`src/rtl/mfhwt_pkg.sv`:
```
// Shared constants and state encoding for the mfhwt ping-pong buffer controllers.
package mfhwt_pkg;

    localparam int MFHWT_WIDTH = 640;
    localparam int MFHWT_ROWS  = 4;
    localparam int MFHWT_DW    = 16;

    localparam int COL_W = $clog2(MFHWT_WIDTH);
    localparam int ROW_W = $clog2(MFHWT_ROWS);

    typedef enum logic [1:0] {
        IDLE       = 2'd0,
        FILL       = 2'd1,
        WAIT_DRAIN = 2'd2
    } state_e;

endpackage

```
`src/rtl/mfhwt_raster_cnt.sv`:
```
// Raster col/row counter with row wrap and bank-complete flag.
// iRestart forces col=row=0 for the current advance.
module mfhwt_raster_cnt
    import mfhwt_pkg::*;
#(
    parameter int WIDTH = MFHWT_WIDTH,
    parameter int ROWS  = MFHWT_ROWS,
    parameter int CW    = $clog2(WIDTH),
    parameter int RW    = $clog2(ROWS)
) (
    input  logic          iClk,
    input  logic          iRst,
    input  logic          iAdv,
    input  logic          iRestart,
    output logic [RW-1:0] oRow,
    output logic          oBankEnd
);

    logic [CW-1:0] col_q, col_d;
    logic [RW-1:0] row_q, row_d;
    logic [CW-1:0] col_eff;
    logic          row_end;

    assign col_eff  = iRestart ? '0 : col_q;
    assign oRow     = iRestart ? '0 : row_q;
    assign row_end  = (col_eff == CW'(WIDTH - 1));
    assign oBankEnd = row_end && (oRow == RW'(ROWS - 1));

    always_comb begin
        col_d = col_q;
        row_d = row_q;
        if (iAdv) begin
            if (row_end) begin
                col_d = '0;
                row_d = oBankEnd ? '0 : oRow + 1'b1;
            end else begin
                col_d = col_eff + 1'b1;
                row_d = oRow;
            end
        end
    end

    always_ff @(posedge iClk or posedge iRst) begin
        if (iRst) begin
            col_q <= '0;
            row_q <= '0;
        end else begin
            col_q <= col_d;
            row_q <= row_d;
        end
    end

endmodule

```
`src/rtl/mfhwt_ppbuf_wrctrl.sv`:
```
// Write-side controller for the 640x4 ping-pong line buffer.
// Optional MFHWT_WRCTRL_SOF_EN: accepted iSof restarts the current bank at row 0, col 0.
module mfhwt_ppbuf_wrctrl
    import mfhwt_pkg::*;
#(
    parameter int WIDTH = MFHWT_WIDTH,
    parameter int ROWS  = MFHWT_ROWS,
    parameter int DW    = MFHWT_DW
) (
    input  logic              iClk,
    input  logic              iRst,
    input  logic              iValid,
    input  logic [DW-1:0]     iData,
    input  logic              iSof,
    input  logic [2*ROWS-1:0] iFull,
    input  logic [1:0]        iEmpty,
    output logic              oReady,
    output logic [DW-1:0]     oData,
    output logic [2*ROWS-1:0] oWrreq,
    output logic              oSelect,
    output logic [1:0]        oBankDone,
    output logic              oOverflow
);

    localparam int RW = $clog2(ROWS);

    state_e state_q, state_d;
    logic   bank_q, bank_d;

    logic [DW-1:0]     data_q, data_d;
    logic [2*ROWS-1:0] wrreq_q, wrreq_d;
    logic              sel_q;
    logic [1:0]        done_q, done_d;
    logic              ovf_q, ovf_d;

    logic          accept;
    logic          restart;
    logic          bank_end;
    logic          other_empty;
    logic [RW-1:0] row;
    logic [RW:0]   idx;

    assign oReady      = (state_q == FILL);
    assign accept      = iValid && oReady;
    assign other_empty = iEmpty[~bank_q];
    assign idx         = {bank_q, row};

`ifdef MFHWT_WRCTRL_SOF_EN
    assign restart = accept && iSof;
`else
    logic sof_unused;
    assign sof_unused = iSof;
    assign restart    = 1'b0;
`endif

    mfhwt_raster_cnt #(
        .WIDTH(WIDTH),
        .ROWS (ROWS)
    ) u_cnt (
        .iClk    (iClk),
        .iRst    (iRst),
        .iAdv    (accept),
        .iRestart(restart),
        .oRow    (row),
        .oBankEnd(bank_end)
    );

    always_comb begin
        state_d = state_q;
        bank_d  = bank_q;
        unique case (state_q)
            IDLE: begin
                if (iEmpty == 2'b11) state_d = FILL;
            end
            FILL: begin
                if (accept && bank_end) begin
                    if (other_empty) bank_d  = ~bank_q;
                    else             state_d = WAIT_DRAIN;
                end
            end
            WAIT_DRAIN: begin
                if (other_empty) begin
                    state_d = FILL;
                    bank_d  = ~bank_q;
                end
            end
            default: state_d = IDLE;
        endcase
    end

    // The write is issued even into a full row; only the sticky flag records it.
    always_comb begin
        data_d  = accept ? iData : data_q;
        wrreq_d = accept ? ((2*ROWS)'(1) << idx) : '0;
        done_d  = (accept && bank_end) ? (bank_q ? 2'b10 : 2'b01) : 2'b00;
        ovf_d   = ovf_q | (accept & iFull[idx]);
    end

    always_ff @(posedge iClk or posedge iRst) begin
        if (iRst) begin
            state_q <= IDLE;
            bank_q  <= 1'b0;
            data_q  <= '0;
            wrreq_q <= '0;
            sel_q   <= 1'b0;
            done_q  <= 2'b00;
            ovf_q   <= 1'b0;
        end else begin
            state_q <= state_d;
            bank_q  <= bank_d;
            data_q  <= data_d;
            wrreq_q <= wrreq_d;
            sel_q   <= bank_q;
            done_q  <= done_d;
            ovf_q   <= ovf_d;
        end
    end

    assign oData     = data_q;
    assign oWrreq    = wrreq_q;
    assign oSelect   = sel_q;
    assign oBankDone = done_q;
    assign oOverflow = ovf_q;

endmodule

```
`config.mk`:
```
export PLATFORM = asap7
export DESIGN_NAME = mfhwt_ppbuf_wrctrl
export DESIGN_NICKNAME = d
export VERILOG_FILES = /design/src/rtl/mfhwt_pkg.sv /design/src/rtl/mfhwt_raster_cnt.sv /design/src/rtl/mfhwt_ppbuf_wrctrl.sv
export SDC_FILE = /design/constraint.sdc
export NUM_CORES = 1
export LEC_CHECK = 0
export BUFFER_PORTS_ARGS = -buffer_cell BUFx3_ASAP7_75t_R
export CAP_MARGIN = 20
export CORE_MARGIN = 3
export CORE_UTILIZATION = 40
export CORNER = TC
export DETAILED_ROUTE_END_ITERATION = 6
export RECOVER_POWER = 50
export SYNTH_ARGS = -nofsm -noshare
export SYNTH_HDL_FRONTEND = slang
export SYNTH_HIERARCHICAL = 1
export SYNTH_MINIMUM_KEEP_SIZE = 0
export SYNTH_SLANG_ARGS = --single-unit
```
`constraint.sdc`:
```
# times in ps, capacitances in fF
create_clock -name iClk -period 382 [get_ports iClk]
set_input_delay 38.2 -clock iClk [delete_from_list [all_inputs] [get_ports iClk]]
set_output_delay 38.2 -clock iClk [all_outputs]
set_load 0.5 [all_outputs]
```
==> results of run 1 <==
layout make-up:
type                    count  area (sq um)  share of cell area (%)
repair buffers             62          5.19                    12.8
clock buffers               6         0.569                    1.40
clock inverters             2         0.175                   0.431
inverters                  52          2.29                    5.64
tie cells                  44          1.92                    4.74
multi-input cells         122          12.3                    30.2
well taps                  64          1.87                    4.60
flip-flops and latches     43          16.3                    40.2
power by group through the flow:
stage          logic, mW  clock network, mW  registers (mW)
2_1_floorplan     0.0462                  0           0.125
3_3_place_gp      0.0642                  0           0.127
3_5_place_dp      0.0644                  0           0.127
4_1_cts           0.0647             0.0740           0.123
5_1_grt           0.0678             0.0785           0.124
6_report          0.0634             0.0714           0.123
what timing repair did:
action / CTS / global route
hold buffers: 1 / 1
hold endpoints to repair: 12 / 1
gates resized for setup: 0 / 0
how the worst max path moves through the flow:
| stage | start | to |
|---|---|---|
| 2_1_floorplan | state_q[1]$_DFFE_PP0P_ | u_cnt/col_q[8]$_DFFE_PP0P_ |
| 3_3_place_gp | u_cnt/col_q[5]$_DFFE_PP0P_ | bank_q$_DFFE_PP0P_ |
| 3_5_place_dp | u_cnt/col_q[5]$_DFFE_PP0P_ | bank_q$_DFFE_PP0P_ |
| 4_1_cts | u_cnt/col_q[5]$_DFFE_PP0P_ | bank_q$_DFFE_PP0P_ |
| 5_1_grt | u_cnt/col_q[5]$_DFFE_PP0P_ | bank_q$_DFFE_PP0P_ |
| 6_report | u_cnt/col_q[5]$_DFFE_PP0P_ | bank_q$_DFFE_PP0P_ |
cell usage after synthesis, drive strengths merged:
cell type / instances
AND2: 5
AND3: 7
AND4: 3
AO21: 10
AO22: 2
AO221: 1
AOI21: 2
AOI22: 1
BUF: 11
DFFASRHQN: 43
INV: 52
NAND2: 9
NAND3: 1
NOR2: 4
OA21: 25
OA211: 6
OAI21: 3
OAI22: 1
OR2: 18
OR3: 7
OR4: 10
OR5: 3
TIEHI: 2
TIELO: 1
XOR2: 4
registers in the layout (all words and copies together) (netlist names):
register     flops
bank_q           1
oBankDone        2
oData           16
oOverflow        1
oSelect          1
oWrreq           8
state_q          2
u_cnt/col_q     10
u_cnt/row_q      2
logic make-up after synthesis:
logic type | after synthesis | synth area share (%)
AND/OR/NAND/NOR | 67 | 19.4
buffers and inverters | 63 | 10.3
AO/OA/AOI/OAI | 51 | 16.9
flip-flops | 43 | 51.0
XOR/XNOR | 4 | 2.01
other | 3 | 0.410
critical path: cells and delay by family, from the launching register on:
| kind | cells | cell delay (ps) |
|---|---|---|
| AO/OA/AOI/OAI | 2 | 41 |
| flip-flops | 1 | 82 |
| AND/OR/NAND/NOR | 6 | 180 |
routing by layer:
metal	up-vias	GRT usage, %	wire (microns)
M7	-	0	0
M2	1215	8.44	294
M3	111	6.62	294
M4	26	2.71	90
M6	0	0	0
M1	893	-	-
M5	0	1.15	27
per-stage QoR:
stage | setup slack, ps | power, mW | hold WS (ps)
finish | 58.3 | 0.258 | 3.47
global route | 48.2 | 0.271 | 1.53
CTS | 57.4 | 0.262 | 1.74
detailed placement | 65.0 | 0.191 | 55.9
global placement | 66.2 | 0.191 | 55.1
floorplan | 34.7 | 0.171 | 41.8
==> flow_summary.ini, run 1 <==
[status]
status = completed

[global_routing]
first_global_vias = 2049
grt_first_pass_wirelength_microns = 1100
overflow = 0
grt_usage_pct = 3.84
grt_max_degree = 32

[synthesis]
synthCells = 231
yosysTopAreaCell = DFFASRHQNx1
yosys.area.top_type_share_pct = 51.0
synth.cell_area_sq_um = 32.0
yosys_warnings = 33
synth_cell_type_count = 28
syn_area_per_cell_sq_um = 0.138
synth_area_leaders = DFFASRHQNx1 51%, OA21x2 8.0%, INVx1 6.8%
synth-seq-cells = 43
ys_seq_area_share_pct = 51.0

[setup_path]
crit_path_start_kind = flop
cp.required_ps = 417
crit_top_cell = OR4x1
arrival_ps = 359
critPathKind = flop to flop
r2r_setup_slack_ps = 58
reg2regPathDepth = 8
r2r-end = bank_q$_DFFE_PP0P_
critical_path.cell_chain = OR4x1 -> OR4x1 -> NOR2x1 -> AND2x2 -> NAND2x1 -> OR3x1 -> AO21x1 -> AOI22x1
endpoint_kind = flop
max_stage_delay_ps = 82
slowest_stage = DFFASRHQNx1
timing.rr.start = u_cnt/col_q[5]$_DFFE_PP0P_
crit_fanout = 5

[final_layout]
syn2layout_area_growth_pct = 26.9
fin_util_pct = 52.7
nNetsFinal = 360
final_cell_mix = 51 x INVx1, 46 x BUFx3, 43 x DFFASRHQNx1, 43 x TIEHIx1, 25 x OA21x2
fill_cells = 455
final_cell_count_no_fill = 395
layout_commonest_cell = INVx1
design_area_sq_um = 40.6
diodes = 0
layout-drive-gt1-share_pct = 39.0

[route]
drc = 0
wire_per_inst_microns = 1.79
ant_nets = 0
dr_total_vias = 2245
drt-total-wl_microns = 706
first_pass_iters = 4
vias_per_cell = 5.68
drt_first_iter_violations = 57

[cts]
postCtsSetupBuffers = 0
path_clk_slew_ps = 40
cts_buffers = 5
clockRootBuffer = BUFx2
cts.path.max_buffers = 2
cts_tree = built
clk_latency_ps = 55
cts.sinks = 43
h-tree-depth = 2

[timing]
max_slew_margin_pct = 19.3
fin_skew_ps = 5.31
fmax_mhz = 3090
tightest_slew_ps = 258
finalSetupTns_ps = 0
period_needed_ps = 324
rsz0062_at_grt = no
timing.final.crit_share_pct = 84.7
finalSetupViolations = 0
hold_violations = 0
drv_slew = 0

[hold_path]
min_path_cells = 3
hold_path_class = primary input to flop
min_from = iEmpty[1]
min_to = state_q[1]$_DFFE_PP0P_

[place]
dpl.hpwl_microns = 556
place_inst = 385
io_buffers = 57
dpl_cell_area_sq_um = 39.9
globalplace.congestion = 0.507

[pwr]
p_per_area_nw_per_um2 = 6360
internal_power_uw = 173
total_leakage_power_nw = 28.4
pwr-share-clk_pct = 27.7
p_sw_uw = 85.0
pwr-share-comb_pct = 24.6
ir_drop_v = 0.00169
sw_frac_of_total_pct = 32.9
p_seq_share_pct = 47.8

[floorplan]
die_area_sq_um = 223
coreArea_sq_um = 77.0
row_count = 32
die_y_microns = 14.9
start_util_pct = 41.5
die_x_microns = 14.9
ios = 59

[job]
maxCapViolations = 0
Power figures use the tool's default switching activity.
==> run 2: changes to the inputs <==
==> constraint.sdc (replaced) <==
# times in ps, capacitances in fF
create_clock -name iClk -period 306 [get_ports iClk]
set_input_delay 30.6 -clock iClk [delete_from_list [all_inputs] [get_ports iClk]]
set_output_delay 30.6 -clock iClk [all_outputs]
set_load 0.5 [all_outputs]
==> flow_summary.ini, run 2 (synthesis gave the netlist of run 1 again) <==
[pwr]
pwr-share-clk_pct = 27.3
power_uw = 336
p_sw_uw = 112
ir_drop_v = 0.00196
sw_frac_of_total_pct = 33.2
p_per_area_nw_per_um2 = 7840
pwr-share-comb_pct = 27.8
total_leakage_power_nw = 31.7
internal_power_uw = 224
p_seq_share_pct = 44.9

[global_routing]
use_m2_pct = 8.81
grt_use_m3_pct = 6.69
first_global_vias = 2077
grtUsagem4_pct = 1.98
grt_usage_pct = 3.94
grt.busiest_layer = M2
grt_first_pass_wirelength_microns = 1130
overflow = 0
grt_max_degree = 32

[setup_path]
slowest_stage = DFFASRHQNx1
reg2regPathDepth = 8
crit_end = bank_q$_DFFE_PP0P_
crit_fanout = 3
critical_path.cell_chain = OR4x1 -> OR4x1 -> NOR2x1 -> AND2x2 -> NAND2x1 -> OR3x1 -> AO21x1 -> AOI22x1
r2r_setup_slack_ps = 9
crit_path_start_kind = flop
crit_top_cell = OR4x1
cp-startpoint = u_cnt/row_q[0]$_DFFE_PP0P_
r2r-end = bank_q$_DFFE_PP0P_
cp.required_ps = 343
critPathKind = flop to flop
arrival_ps = 333
endpoint_kind = flop
max_stage_delay_ps = 71
timing.rr.start = u_cnt/row_q[0]$_DFFE_PP0P_

[timing]
fmax_mhz = 3370
hold_violations = 0
holdWs_ps = 3.94
rsz0062_at_grt = yes
timing.final.crit_share_pct = 97.0
tightest_slew_ps = 109
max_slew_margin_pct = 65.9
drv_slew = 0
setup_ws_ps = 9.33
finalSetupViolations = 0
period_needed_ps = 297
fin_skew_ps = 6.16

[route]
drc = 0
drt-total-wl_microns = 745
first_pass_iters = 2
wire_per_inst_microns = 1.76
dr_total_vias = 2370
vias_per_cell = 5.60
drt_first_iter_violations = 17
ant_nets = 0

[cts]
cts.sinks = 43
cts.path.max_buffers = 2
clk_latency_ps = 57
path_clk_slew_ps = 40
cts_buffers = 5
cts_tree = built
cts_resized = 0
h-tree-depth = 2
clockRootBuffer = BUFx2

[final_layout]
nNetsFinal = 388
layout-drive-gt1-share_pct = 44.6
syn2layout_area_growth_pct = 34.1
layout_commonest_cell = BUFx3
final_cell_mix = 59 x BUFx3, 48 x INVx1, 43 x DFFASRHQNx1, 43 x TIEHIx1, 36 x BUFx2
fill_cells = 447
largest_register_ffs = 16
diodes = 0
final_cell_count_no_fill = 423

[floorplan]
ios = 59
start_util_pct = 41.5
row_count = 32
coreArea_sq_um = 77.0
die_y_microns = 14.9
die_area_sq_um = 223
die_x_microns = 14.9

[place]
place_inst = 397
globalplace.congestion = 0.510
post-place-ws_ps = 15.6
io_buffers = 57
dpl.hpwl_microns = 579

[job]
maxCapViolations = 0

[status]
status = completed

[hold_path]
hold_path_class = primary input to flop
## run 2: timing repair
action,4_1_cts,5_1_grt
hold buffers,4,14
setup endpoints to repair,0,1
setup buffers,0,0
hold endpoints to repair,26,14
## run 2: cell type report
class | instances | area [sq um] | share of cell area [%]
Sequential cell | 43 | 16.3 | 38.0
Tie cell | 44 | 1.92 | 4.49
Clock buffer | 6 | 0.569 | 1.33
Timing Repair Buffer | 90 | 7.42 | 17.3
Clock inverter | 2 | 0.175 | 0.408
Inverter | 52 | 2.35 | 5.48
Multi-Input combinational cell | 122 | 12.3 | 28.6
Tap cell | 64 | 1.87 | 4.35
## run 2: worst min-delay path by stage
stage | startpoint | slack (ps) | depth (start not counted) | endpoint
2_1_floorplan | iRst | 34 | 1 | u_cnt/col_q[0]$_DFFE_PP0P_
3_5_place_dp | oOverflow$_DFF_PP0_ | 56 | 1 | oOverflow$_DFF_PP0_
5_1_grt | iData[3] | 0.6 | 3 | oData[3]$_DFFE_PP0P_
3_3_place_gp | iRst | 56 | 2 | oData[2]$_DFFE_PP0P_
6_report | iData[3] | 4 | 3 | oData[3]$_DFFE_PP0P_
4_1_cts | iData[14] | 0.05 | 3 | oData[14]$_DFFE_PP0P_
## run 2: power by group through the flow
stage | clock network (mW) | logic (mW) | registers, mW
floorplan | 0 | 0.0589 | 0.156
global placement | 0 | 0.0902 | 0.155
detailed placement | 0 | 0.0905 | 0.156
CTS | 0.0934 | 0.0918 | 0.151
global route | 0.0984 | 0.0993 | 0.152
finish | 0.0916 | 0.0936 | 0.151
## run 2: metrics by stage
step	cell area, sq um	utilization [%]	TNS [ps]
after floorplan	34.1	-	-27.5
after global placement	41.0	53.3	0
after detailed placement	41.0	53.3	0
after CTS	42.0	54.6	0
after global routing	42.9	55.7	-1.42
final	42.9	55.7	0
## run 2: layer usage
layer  up-vias  wire length (microns)
M7           -                      0
M6           0                      0
M5           0                     44
M4          28                     80
M3         127                    308
M2        1266                    311
M1         949                      -
## run 2: worst max-delay path, delay by kind of cell, from the launching register on
| kind | cells | cell delay, ps |
|---|---|---|
| flip-flops | 1 | 71 |
| AO/OA/AOI/OAI | 2 | 39 |
| AND/OR/NAND/NOR | 6 | 167 |
==> run 3: changes to the inputs <==
--- a/config.mk
+++ b/config.mk
@@ -11,6 +11,7 @@
 export CORE_UTILIZATION = 40
 export CORNER = TC
 export DETAILED_ROUTE_END_ITERATION = 6
+export PLACE_DENSITY = 0.64
 export RECOVER_POWER = 50
 export SYNTH_ARGS = -nofsm -noshare
 export SYNTH_HDL_FRONTEND = slang
==> flow_summary.ini, run 3 (synthesis gave the netlist of run 1 again) <==
[global_routing]
grt_usage_pct = 3.95
grt_max_degree = 32
overflow = 0
first_global_vias = 2173
grt_first_pass_wirelength_microns = 1140

[floorplan]
row_count = 32
die_area_sq_um = 223
start_util_pct = 41.5
die_y_microns = 14.9
die_x_microns = 14.9
coreArea_sq_um = 77.0
ios = 59

[place]
dpl.hpwl_microns = 573
io_buffers = 57
globalplace.congestion = 0.513
dpl_cell_area_sq_um = 41.3

[final_layout]
design_area_sq_um = 42.8
nNetsFinal = 387
diodes = 0
layout_commonest_cell = BUFx3
syn2layout_area_growth_pct = 34.0
largest_register_ffs = 16
fill_cells = 431
final_cell_mix = 63 x BUFx3, 49 x INVx1, 43 x DFFASRHQNx1, 43 x TIEHIx1, 31 x BUFx2
layout-drive-gt1-share_pct = 44.1

[setup_path]
cp.required_ps = 346
endpoint_kind = flop
crit_path_start_kind = flop
timing.rr.start = state_q[1]$_DFFE_PP0P_
crit_fanout = 4
cp-startpoint = state_q[1]$_DFFE_PP0P_
critPathKind = flop to flop
arrival_ps = 336

[cts]
cts_resized = 0
cts_tree = built
clk_latency_ps = 55
h-tree-depth = 2
cts.sinks = 43
path_clk_slew_ps = 42
cts_buffers = 5
cts.path.max_buffers = 2
clockRootBuffer = BUFx2

[route]
dr_total_vias = 2368
drt-total-wl_microns = 735
wire_per_inst_microns = 1.74
vias_per_cell = 5.61
first_pass_iters = 3
drt_first_iter_violations = 37
drc = 0
ant_nets = 0

[pwr]
total_leakage_power_nw = 32.1
p_per_area_nw_per_um2 = 7850
power_uw = 336
ir_drop_v = 0.00233

[status]
status = completed

[job]
maxCapViolations = 0

[timing]
finalSetupViolations = 0
max_slew_margin_pct = 55.8
rsz0062_at_grt = no
period_needed_ps = 295
drv_slew = 0
timing.final.crit_share_pct = 96.5
holdWs_ps = 3.32
tightest_slew_ps = 141
fmax_mhz = 3390
finalSetupTns_ps = 0
hold_violations = 0
fin_skew_ps = 5.66

[hold_path]
min_from = iData[15]
hold_path_class = primary input to flop
[run 3: cell count changes in the layout (fill, tap and decap cells not counted)]
cell	before	now
INVx1	48	49
BUFx3	59	63
INVx2	3	2
BUFx2	36	31
[run 3: power breakdown]
part           internal, mW  total (mW)  switching, mW
Combinational        0.0516      0.0968         0.0451
Clock                0.0339      0.0904         0.0565
Sequential            0.140       0.149        0.00905
[run 3: timing repair]
action                                  4_1_cts  5_1_grt
hold buffers                                  6        7
endpoints found under the hold margin        17        7
setup buffers                                 0        1
endpoints found under the setup margin        0        1
[run 3: cell type report]
cell class | instances | area (sq um) | share of cell area [%]
tie | 44 | 1.92 | 4.49
timing repair buffer | 89 | 7.41 | 17.3
inverter | 52 | 2.33 | 5.45
multi-input combinational | 122 | 12.3 | 28.6
clock buffer | 6 | 0.569 | 1.33
clock inverter | 2 | 0.175 | 0.408
tap | 64 | 1.87 | 4.36
sequential | 43 | 16.3 | 38.1
[run 3: worst paths after layout]
path	endpoint	slack, ps	cells after the start
max	u_cnt/col_q[8]$_DFFE_PP0P_	11	7
min	oData[15]$_DFFE_PP0P_	3	3
max reg2reg	u_cnt/col_q[8]$_DFFE_PP0P_	11	7
min reg2reg	oOverflow$_DFF_PP0_	54	1
max in group asynchronous	oOverflow$_DFF_PP0_	236	4
min in group asynchronous	u_cnt/col_q[0]$_DFFE_PP0P_	9	3
[run 3: critical path: stages, from the launching register on]
cell	delay [ps]
DFFASRHQNx1	78
INVx2	16
OR3x1	37
INVx2	14
INVx3	8
OR4x1	48
OR4x1	43
XOR2x2	34
[run 3: stage by stage]
step	setup slack [ps]	utilization (%)	instances
after floorplan	-15.5	-	272
after global placement	16.3	53.6	400
after detailed placement	17.1	53.6	400
after CTS	9.97	55.1	414
after global routing	1.93	55.6	422
final	10.6	55.6	422
[run 3: routing by layer]
layer / share of wire, % / up-vias / track usage, % / wire length [microns]
M1: - / 947 / - / -
M2: 39 / 1272 / 8.45 / 287
M3: 44 / 118 / 7.06 / 321
M4: 9.5 / 31 / 1.90 / 70
M5: 7.5 / 0 / 2.03 / 55
M6: 0 / 0 / 0 / 0
M7: 0 / - / 0 / 0
